[src/rtl/serial_subtractor.sv]
// Multi-cycle N-bit subtractor: x - y - bin, DIGIT bits per clock, borrow registered between digits.
// Optional zero/neg result flags are enabled by defining SERIAL_SUBTRACTOR_FLAGS_EN.
module serial_subtractor #(
    parameter int WIDTH = 16,
    parameter int DIGIT = 1
) (
    input  logic             clk,
    input  logic             rst_n,
    input  logic             start,
    input  logic [WIDTH-1:0] x,
    input  logic [WIDTH-1:0] y,
    input  logic             bin,
    output logic             busy,
    output logic             done,
    output logic [WIDTH-1:0] d,
    output logic             bout,
`ifdef SERIAL_SUBTRACTOR_FLAGS_EN
    output logic             zero,
    output logic             neg,
`endif
    output logic             ovf
);

    localparam int NDIG = WIDTH / DIGIT;
    localparam int CW   = (NDIG > 1) ? $clog2(NDIG) : 1;

    generate
        if (WIDTH < 2) begin : g_width_check
            $fatal(1, "serial_subtractor: WIDTH must be at least 2");
        end
        if (WIDTH % DIGIT != 0) begin : g_digit_check
            $fatal(1, "serial_subtractor: WIDTH must be a multiple of DIGIT");
        end
    endgenerate

    typedef enum logic [1:0] {
        IDLE,
        RUN,
        DONE
    } state_t;

    state_t state;
    state_t state_next;

    logic [WIDTH-1:0] x_q;
    logic [WIDTH-1:0] y_q;
    logic [WIDTH-1:0] d_q;
    logic [WIDTH-1:0] d_next;
    logic [WIDTH-1:0] x_sh;
    logic [WIDTH-1:0] y_sh;
    logic [WIDTH-1:0] diff_w;
    logic [WIDTH-1:0] mask_w;
    logic [DIGIT-1:0] diff;
    logic [CW-1:0]    cnt;
    logic [31:0]      shamt;
    logic             borrow_q;
    logic             borrow_dig;
    logic             b;
    logic             last_digit;
    logic             accept;
    logic             ovf_q;
    logic             ovf_next;

    assign shamt      = 32'(cnt) * 32'(DIGIT);
    assign last_digit = (cnt == CW'(NDIG - 1));
    assign accept     = start && (state == IDLE || state == DONE);

    always_ff @(posedge clk) begin
        if (!rst_n) begin
            state <= IDLE;
        end else begin
            state <= state_next;
        end
    end

    always_comb begin
        state_next = state;
        case (state)
            IDLE:    if (start) state_next = RUN;
            RUN:     if (last_digit) state_next = DONE;
            DONE:    state_next = start ? RUN : IDLE;
            default: state_next = IDLE;
        endcase
    end

    always_comb begin
        busy = (state == RUN);
        done = (state == DONE);
    end

    // Full-subtractor ripple across the current digit; the borrow entering it comes from the register.
    always_comb begin
        x_sh = x_q >> shamt;
        y_sh = y_q >> shamt;
        diff = '0;
        b    = borrow_q;
        for (int i = 0; i < DIGIT; i++) begin
            diff[i] = x_sh[i] ^ y_sh[i] ^ b;
            b       = (~x_sh[i] & y_sh[i]) | (~x_sh[i] & b) | (y_sh[i] & b);
        end
        borrow_dig = b;
        diff_w     = '0;
        diff_w[DIGIT-1:0] = diff;
        mask_w     = '0;
        mask_w[DIGIT-1:0] = '1;
        d_next     = (d_q & ~(mask_w << shamt)) | (diff_w << shamt);
        ovf_next   = (x_q[WIDTH-1] ^ y_q[WIDTH-1]) & (d_next[WIDTH-1] ^ x_q[WIDTH-1]);
    end

`ifdef SERIAL_SUBTRACTOR_FLAGS_EN
    logic zero_q;
    logic neg_q;
`endif

    // Flags are only refreshed on the final digit so they hold steady with the result.
    always_ff @(posedge clk) begin
        if (!rst_n) begin
            x_q      <= '0;
            y_q      <= '0;
            d_q      <= '0;
            cnt      <= '0;
            borrow_q <= 1'b0;
            ovf_q    <= 1'b0;
`ifdef SERIAL_SUBTRACTOR_FLAGS_EN
            zero_q   <= 1'b0;
            neg_q    <= 1'b0;
`endif
        end else if (accept) begin
            x_q      <= x;
            y_q      <= y;
            borrow_q <= bin;
            cnt      <= '0;
        end else if (state == RUN) begin
            d_q      <= d_next;
            borrow_q <= borrow_dig;
            cnt      <= cnt + 1'b1;
            if (last_digit) begin
                ovf_q  <= ovf_next;
`ifdef SERIAL_SUBTRACTOR_FLAGS_EN
                zero_q <= (d_next == '0);
                neg_q  <= d_next[WIDTH-1] ^ ovf_next;
`endif
            end
        end
    end

    assign d    = d_q;
    assign bout = borrow_q;
    assign ovf  = ovf_q;
`ifdef SERIAL_SUBTRACTOR_FLAGS_EN
    assign zero = zero_q;
    assign neg  = neg_q;
`endif

endmodule

[config.mk]
export PLATFORM = asap7
export DESIGN_NAME = serial_subtractor
export DESIGN_NICKNAME = d
export VERILOG_FILES = /design/src/rtl/serial_subtractor.sv
export SDC_FILE = /design/constraint.sdc
export NUM_CORES = 1
export LEC_CHECK = 0
export ABC_AREA = 1
export BUFFER_PORTS_ARGS = -buffer_cell BUFx2_ASAP7_75t_R
export CORE_MARGIN = 2.5
export CORE_UTILIZATION = 40
export CORNER = TC
export CTS_BUF_LIST = BUFx4_ASAP7_75t_R
export CTS_CLUSTER_SIZE = 12
export DETAILED_ROUTE_END_ITERATION = 7
export HOLD_SLACK_MARGIN = 3.0
export PLACE_DENSITY = 0.62
export SLEW_MARGIN = 10
export SYNTH_ARGS = -nofsm -noshare
export SYNTH_HDL_FRONTEND = slang
export SYNTH_SLANG_ARGS = --single-unit
[constraint.sdc]
# times in ps, capacitances in fF
create_clock -name clk -period 500 [get_ports clk]
set_input_delay 25 -clock clk [delete_from_list [all_inputs] [get_ports clk]]
set_output_delay 25 -clock clk [all_outputs]
set_load 5 [all_outputs]
Word level (Yosys, flattened, before mapping)
Index checks and enable logic that the tools add are counted.
{"block": "classes", "n_addsub": 1, "mul": 0, "div": 0, "order_cmp": 0, "eq_ne": 5, "shifts": 4, "mux": 6, "bitwise_logic": 16, "n_reduce_logical": 8}
{"operator": "$shr 16x4->1", "count": 2}
{"operator": "$and 16x16->16", "count": 1}
{"operator": "$not 16->16", "count": 1}
{"operator": "$or 16x16->16", "count": 1}
{"operator": "$shl 1x4->16", "count": 1}
{"operator": "$shl 1x4->16 const A", "count": 1}
{"operator": "$pmux 2 s3", "count": 1}
{"operator": "$add 4x1->4 const B", "count": 1}
{"operator": "$and 1x1->1", "count": 4}
{"operator": "$eq 4x4->1 const B", "count": 1}
{"operator": "$mux 2", "count": 2}
{"operator": "$reduce_and 2->1", "count": 2}
{"operator": "$xor 1x1->1", "count": 4}
{"operator": "$mux 1", "count": 3}
{"operator": "$not 1->1", "count": 3}
{"operator": "$reduce_and 3->1", "count": 1}
{"operator": "$eq 2x1->1 const B", "count": 1}
{"operator": "$eq 2x2->1 const B", "count": 1}
{"operator": "$logic_not 2->1", "count": 1}
{"operator": "$ne 2x1->1 const B", "count": 1}
{"operator": "$ne 2x2->1 const B", "count": 1}
{"operator": "$or 1x1->1", "count": 2}
{"operator": "$reduce_bool 2->1", "count": 1}
{"operator": "$reduce_or 2->1", "count": 1}
{"operator": "2 further kinds", "count": 2}
{"block": "word_totals", "reg_bits": 56, "latch_bits": 0, "mem_bits_rw": 0, "rom_bits": 0, "in_bits": 36, "out_inout_bits": 20, "word_cells": 47, "mem_count": 0}

Logic depth before layout (Yosys ltp)
Gate-level depths: netlist of the first run.
{"block": "logic_depth", "word_depth": 7, "ltp_mapped": 13, "depth_no_buf": 12}

Least setup slack after synthesis of the first run
No wires, ideal clock.
{"block": "synth_path", "path_type": "register -> register", "from": "register cnt[0]", "to": "register ovf_q, in the netlist ovf", "setup_time_ps": 20.6, "arrival_time_ps": 389.6, "required_time_ps": 479.4, "path_slack_ps": 89.7, "stages_incl_launch_ff": 14, "path_buffers": 2, "synth_period_minus_slack_ps": 410.3, "cell_sequence": "DFFHQNx1 BUFx6f BUFx3 OR2x2 AOI21x1 OAI21x1 AOI21x1 NOR2x1 FAx1 INVx1 NAND3x1 NAND2x1 AOI21x1 AOI21x1"}
{"block": "synth_between", "elab_chain_len": 7, "elab_cells_between_ends": 13, "cone_classes": "1 x eq/ne; 4 x shift; 7 x bitwise; 1 x reduce/logical"}
{"item": "start, declared", "line_no": "54", "rtl": "logic [CW-1:0] cnt;"}
{"item": "start signal, assigned", "line_no": "136", "rtl": "cnt <= cnt + 1'b1;"}
{"item": "$shr 16x4->1, on equally long branches", "line_no": "93, 94"}
{"item": "$xor 1x1->1 (2 in series)", "line_no": "98", "rtl": "diff[i] = x_sh[i] ^ y_sh[i] ^ b;"}
{"item": "$shl 1x4->16", "line_no": "106", "rtl": "d_next = (d_q & ~(mask_w << shamt)) | (diff_w << shamt);"}
{"item": "$or 16x16->16", "line_no": "106"}
{"item": "$xor 1x1->1", "line_no": "107", "rtl": "ovf_next = (x_q[WIDTH-1] ^ y_q[WIDTH-1]) & (d_next[WIDTH-1] ^ x_q[WIDTH-1]);"}
{"item": "$and 1x1->1", "line_no": "107"}
{"item": "end signal, assigned", "line_no": "138", "rtl": "ovf_q <= ovf_next;"}
{"item": "end, declared", "line_no": "61", "rtl": "logic ovf_q;"}
Parallel ways exist; a longest one is shown, timed or not.
A chain may end at the register's enable or synchronous reset.

Worst setup path in the final report of the first run
{"block": "layout_path", "from": "register cnt[0]", "to": "register d_q[9], in the netlist d[9]"}
{"block": "layout_between", "elab_chain_len": 5, "elab_cells_between_ends": 9, "cone_classes": "4 x shift; 5 x bitwise"}
{"item": "$shr 16x4->1, on equally long branches", "line_no": "93, 94"}
{"item": "$xor 1x1->1 (2 in series)", "line_no": "98"}
{"item": "$shl 1x4->16", "line_no": "106"}
{"item": "$or 16x16->16 *", "line_no": "106"}
{"item": "end signal, assigned", "line_no": "134", "rtl": "d_q <= d_next;"}
{"item": "end, declared", "line_no": "47", "rtl": "logic [WIDTH-1:0] d_q;"}
Mark *: on every way between the ends. The rest lies on a longest branch, timed or not.

==> results of run 1 <==
-- stage by stage --
step / total power [mW] / cells / setup WS [ps] / area (µm²) / utilization (%)
after floorplan: 0.198 / 344 / 89.7 / 42.7 / -
after global placement: 0.208 / 457 / 125 / 47.5 / 46.4
after detailed placement: 0.208 / 457 / 120 / 47.5 / 46.4
after CTS: 0.270 / 497 / 120 / 50.6 / 49.4
after global routing: 0.277 / 497 / 100 / 50.6 / 49.4
final: 0.268 / 497 / 117 / 50.6 / 49.4
-- power by group --
part / internal, mW / switching, mW
clock network: 0.0224 / 0.0387
registers: 0.141 / 0.00497
logic: 0.0275 / 0.0328
-- registers in the layout, indices dropped and copies added, names as in the netlist --
name,flops
d,16
state,2
cnt,4
x_q,16
ovf,1
bout,1
y_q,16
-- cell usage after synthesis --
library cell | instances | area (µm²)
INVx4 | 2 | 0.175
AO21x1 | 9 | 0.787
AND2x4 | 1 | 0.146
OR3x1 | 7 | 0.612
FAx1 | 1 | 0.204
AND3x1 | 18 | 1.57
AOI21x1 | 18 | 2.10
AOI211x1 | 1 | 0.175
INVx3 | 1 | 0.0729
NAND2x2 | 3 | 0.437
INVx1 | 42 | 1.84
OA21x2 | 43 | 4.39
BUFx6f | 3 | 0.437
NOR2x1 | 25 | 2.19
BUFx2 | 10 | 0.729
INVx2 | 1 | 0.0583
OAI21x1 | 15 | 1.75
NOR3x1 | 1 | 0.160
AND3x2 | 5 | 0.510
BUFx3 | 8 | 0.700
NAND2x1 | 40 | 3.50
DFFHQNx1 | 56 | 16.3
NOR2x2 | 2 | 0.292
OA211x2 | 21 | 2.45
NAND3x1 | 2 | 0.321
OR2x2 | 6 | 0.525
AND2x2 | 3 | 0.262
-- path summary, 6_finish.rpt --
path              endpoint  startpoint  cells after the start
setup / recovery      d[9]      cnt[0]                     10
hold / removal      y_q[0]        y[0]                      3
setup reg to reg      d[9]      cnt[0]                     10
hold reg to reg        ovf         ovf                      2
-- per-layer routing --
layer  GRT usage (%)  wire, µm  vias up
M4              2.44        80       30
M2              10.0       358     1556
M6                 0         0        0
M3              8.29       388      119
M7                 0         0        -
M5              1.45        35        0
M1                 -         -     1281
-- worst max-delay path: cells and delay by family, from the launching register on --
family / cells / cell delay, ps
fa+ha+maj: 1 / 51
flops: 1 / 57
simple gates: 3 / 75
compound gates: 4 / 72
buf+inv: 2 / 108
-- area by class of cell --
cell class	count	area, µm²
Fill cell	539	51.9
Multi-Input combinational cell	221	22.4
Sequential cell	56	16.3
Timing Repair Buffer	93	6.91
Tap cell	74	2.16
Inverter	46	2.14
Clock buffer	6	0.612
Clock inverter	1	0.0583
-- logic make-up (layout without fill, tap and decap cells) --
| group | after synthesis | in the layout | synth area share [%] |
|---|---|---|---|
| flip-flops | 56 | 56 | 38.2 |
| AND/OR/NAND/NOR | 113 | 113 | 24.6 |
| AO/OA/AOI/OAI | 107 | 107 | 27.3 |
| adder cells (fa/ha/maj) | 1 | 1 | 0.478 |
| buffers and inverters | 67 | 146 | 9.39 |
==> impl_metrics.csv, run 1 <==
group,metric,value,unit
global_routing,grt_pass1_vias,2832,
status,status,"finished, final reports clean",
finish,final_common_cell,"BUFx2",
critical_path,worstSetupPathType,"flip-flop to flip-flop",
global_routing,grt_overflow,0,
timing,finClkSkew,4.18,ps
floorplan,fp.coreArea,102,µm²
floorplan,die_h,15.3,µm
critical_path,worstPathMaxFanout,15,
detailed_routing,wl,862,µm
critical_path,max_stage_delay,67,ps
cts,root_buffer,"BUFx4",
run,maxCapViolCount,0,
detailed_routing,via_per_inst,6.01,
cts,tritoncts,"done",
finish,final_cell_mix,"88 x BUFx2, 56 x DFFHQNx1, 43 x OA21x2, 42 x INVx1, 40 x NAND2x1",
floorplan,ios,56,
cts,cts_resized,0,
cts,clk_latency,59,ps
timing,rsz0062_at_grt,"false",
place,place.port_buffers,55,
critical_path,rrSetupSlack,117,ps
cts,clk_path_buf_depth,2,
cts,cts.sinks,56,
place,finalWeightedCongestion,0.531,
global_routing,grt_pass1_wl,1.40,mm
timing,finalSetupViolCount,0,
timing,worst_slew_pin_slew,174,ps
finish,nNetsFinal,460,
synthesis,synth_seq_area_share,38.2,%
finish,antenna_cells,0,
power_and_ir_drop,power.leakage,44.7,nW
synthesis,syn_inst,344,
cts,cts_max_level,2,
synthesis,synth_nets,381,
floorplan,rows,37,
critical_path,critPathMostFrequentCell,"OAI21x1",
critical_path,arrival,431,ps
timing,finalCritPeriodShare,76.7,%
timing,drv_slew,0,
timing,worst_hold_slack,10.4,ps
finish,drive_above_1_share,44.4,%
timing,finalHoldViolations,0,
timing,min_period,383,ps
timing,finalSetupTns,0,ps
timing,maxSlewHeadroom,45.5,%
synthesis,ys_ff_latch,56,
detailed_routing,vias,2986,
global_routing,grt_max_degree,56,
critical_path,cp.required,547,ps
place,post-dp-hpwl,645,µm
floorplan,die-width,15.3,µm
floorplan,start_util,41.7,%
synthesis,avgSynthCellArea,0.124,µm²
finish,area_growth,18.4,%
detailed_routing,drt-wirelength-per-cell,1.73,µm
min_path,hold_path.class,"input port to flip-flop",
critical_path,critPathSlowestCell,"INVx1",
timing,max_freq,2610,MHz
power_and_ir_drop,vdd_drop_max,1.62,mV
global_routing,grtUsageTotal,4.54,%
floorplan,dieArea,235,µm²
detailed_routing,firstDrtPassIters,4,
detailed_routing,drc,0,
cts,cts_setup_buffers,0,
detailed_routing,drt-initial-drc-count,91,
critical_path,end_kind,"flip-flop",
critical_path,start_kind,"flip-flop",
cts,postCtsHoldBufs,33,
cts,path_clk_slew,29,ps
critical_path,path_cells,"INVx1 > NOR2x1 > OAI21x1 > AOI21x1 > OAI21x1 > NAND2x1 > FAx1 > BUFx3 > AND3x1 > OA21x2",
cts,numCtsBuffers,5,
power_and_ir_drop,power_density,5290,mW/mm²
synthesis,netlist_area,42.7,µm²
detailed_routing,ant_nets,0,
synthesis,yosys_warnings,1,
synthesis,netlist-cell-type-count,27,
(Power assumes the default switching activity.)
==> run 2, diff against run 1 <==
ABC_AREA = 0   (was 1)
clock period = 395 ps   (was 500 ps; I/O delays follow)
==> impl_metrics.csv, run 2 <==
group,metric,value,unit
place,finalWeightedCongestion,0.532,
critical_path,max_stage_delay,66,ps
power_and_ir_drop,power_density,6690,mW/mm²
floorplan,dieArea,226,µm²
detailed_routing,wl,842,µm
finish,area_growth,22.8,%
status,status,"finished, final reports clean",
critical_path,worstPathMaxFanout,18,
synthesis,netlist_area,40.4,µm²
timing,rsz0062_at_grt,"false",
critical_path,start_kind,"flip-flop",
timing,finalSetupViolCount,0,
timing,finalCritPeriodShare,97.4,%
cts,cts_setup_buffers,0,
critical_path,critPathMostFrequentCell,"OA211x2",
detailed_routing,firstDrtPassIters,4,
finish,num-fill-cells,541,
global_routing,grt_max_degree,72,
cts,cts_max_level,2,
synthesis,synth_seq_area_share,40.5,%
finish,final_common_cell,"BUFx2",
floorplan,start_util,41.6,%
synthesis,netlist-cell-type-count,31,
synthesis,syn_inst,316,
cts,path_clk_slew,28,ps
global_routing,grt_pass1_wl,1.32,mm
cts,clk_path_buf_depth,2,
timing,worst_slack,10.1,ps
critical_path,cp.required,453,ps
place,placed_cell_area,45.5,µm²
critical_path,arrival,443,ps
synthesis,synthTopCellsByArea,"DFFHQNx1 40%, OA211x2 14%, NAND2x1 11%",
floorplan,ios,56,
timing,finalHoldViolations,0,
synthesis,yosys.cell_count.top_type,"DFFHQNx1",
detailed_routing,ant_nets,0,
global_routing,grt_overflow,0,
detailed_routing,drc,0,
detailed_routing,drt-initial-drc-count,62,
finish,final_cell_mix,"101 x BUFx2, 56 x DFFHQNx1, 53 x NAND2x1, 49 x OA211x2, 42 x INVx1",
synthesis,yosysTopAreaCellShare,40.5,%
critical_path,end_kind,"flip-flop",
timing,finClkSkew,3.42,ps
synthesis,ys.flop_type,"DFFHQNx1",
critical_path,path_cells,"INVx1 > OA211x2 > OA33x2 > AO22x1 > FAx1 > BUFx6f > OR5x1 > OA211x2",
floorplan,die-width,15.0,µm
synthesis,synth_nets,353,
floorplan,die_h,15.0,µm
place,dp_slack,12.7,ps
finish,postLayoutCellArea,49.6,µm²
cts,tritoncts,"done",
timing,maxSlewHeadroom,40.4,%
place,place.port_buffers,55,
timing,max_freq,2600,MHz
synthesis,ys_ff_latch,56,
critical_path,critPathSlowestCell,"DFFHQNx1",
critical_path,worstSetupPathType,"flip-flop to flip-flop",
floorplan,rows,36,
floorplan,fp.coreArea,97.1,µm²
finish,drive_above_1_share,46.5,%
global_routing,grt_pass1_vias,2706,
detailed_routing,via_per_inst,6.27,
cts,cts.sinks,56,
detailed_routing,drt-wirelength-per-cell,1.75,µm
synthesis,yosys.area.top_type,"DFFHQNx1",
critical_path,critPathBufInv,2,
place,post-dp-hpwl,608,µm
global_routing,grtUsageTotal,4.33,%
synthesis,synthTopCellsByCount,"56 x DFFHQNx1, 53 x NAND2x1, 49 x OA211x2",
timing,worst_slew_pin_slew,191,ps
cts,clk_latency,59,ps
run,maxCapViolCount,0,
cts,numCtsBuffers,5,
power_and_ir_drop,power.leakage,43.9,nW
power_and_ir_drop,fin_total_pwr,0.332,mW
finish,nNetsFinal,446,
timing,drv_slew,0,
detailed_routing,vias,3015,
timing,finalSetupTns,0,ps
cts,root_buffer,"BUFx4",
min_path,hold_path.class,"input port to flip-flop",
power_and_ir_drop,vdd_drop_max,1.92,mV
critical_path,critPathTopFamily,"compound AO/OA/AOI/OAI gates",
synthesis,yosys_warnings,1,
synthesis,ys_async_sr_fraction,0,%
synthesis,avgSynthCellArea,0.128,µm²
timing,min_period,385,ps
finish,antenna_cells,0,
[run 2: worst reg2reg max path, stage by stage (launching register included)]
cell and delay (ps):
DFFHQNx1 66, INVx1 34, OA211x2 51, OA33x2 40
AO22x1 32, FAx1 52, BUFx6f 33, OR5x1 42
OA211x2 36
[run 2: cell type report]
cell class | instances | area (µm²) | share of cell area (%)
Multi-Input combinational cell | 191 | 20.0 | 40.4
Sequential cell | 56 | 16.3 | 32.9
Timing Repair Buffer | 111 | 8.53 | 17.2
Tap cell | 72 | 2.10 | 4.24
Inverter | 44 | 1.95 | 3.94
Clock buffer | 5 | 0.510 | 1.03
Clock inverter | 2 | 0.117 | 0.235
[run 2: power by group]
group	internal [mW]	switching, mW
combinational	0.0364	0.0342
clock	0.0246	0.0502
sequential	0.178	0.00800
total	0.239	0.0923
[run 2: worst paths after layout]
check	startpoint	end	slack [ps]	cells after the start
worst min register to register	d[10]	d[10]	65	2
worst max-delay path	cnt[0]	d[2]	10	8
worst max register to register	cnt[0]	d[2]	10	8
worst min-delay path	y[6]	y_q[6]	5	3
[run 2: stage by stage]
stage                     hold WS, ps  util, %  instances
after global placement           48.3     46.8        428
after CTS                        4.39     50.0        469
after detailed placement         48.7     46.8        428
after floorplan                  27.0        -        316
final                            5.25     51.1        481
after global routing             3.05     51.1        481
[run 2: timing repair]
action,4_1_cts,5_1_grt
hold buffers,34,12
endpoints found under the hold margin,33,12
endpoints found under the setup margin,0,1
gates resized for setup,0,3
[run 2: logic make-up (layout without fill, tap and decap cells)]
family	after synthesis	count (layout)	share of synthesized area [%]
XOR/XNOR	1	1	0.434
adder cells (fa/ha/maj)	1	1	0.506
AO/OA/AOI/OAI	78	78	23.7
AND/OR/NAND/NOR	111	111	25.0
flip-flops	56	56	40.5
buffers and inverters	69	162	9.90
[run 2: per-layer routing]
| metal | vias up | wire length, µm | share of wire [%] | GRT usage, % |
|---|---|---|---|---|
| M1 | 1270 | - | - | - |
| M2 | 1598 | 342 | 41 | 9.37 |
| M3 | 118 | 373 | 44 | 7.88 |
| M4 | 29 | 85 | 10 | 2.57 |
| M5 | 0 | 40 | 4.8 | 1.39 |
| M6 | 0 | 0 | 0 | 0 |
| M7 | - | 0 | 0 | 0 |
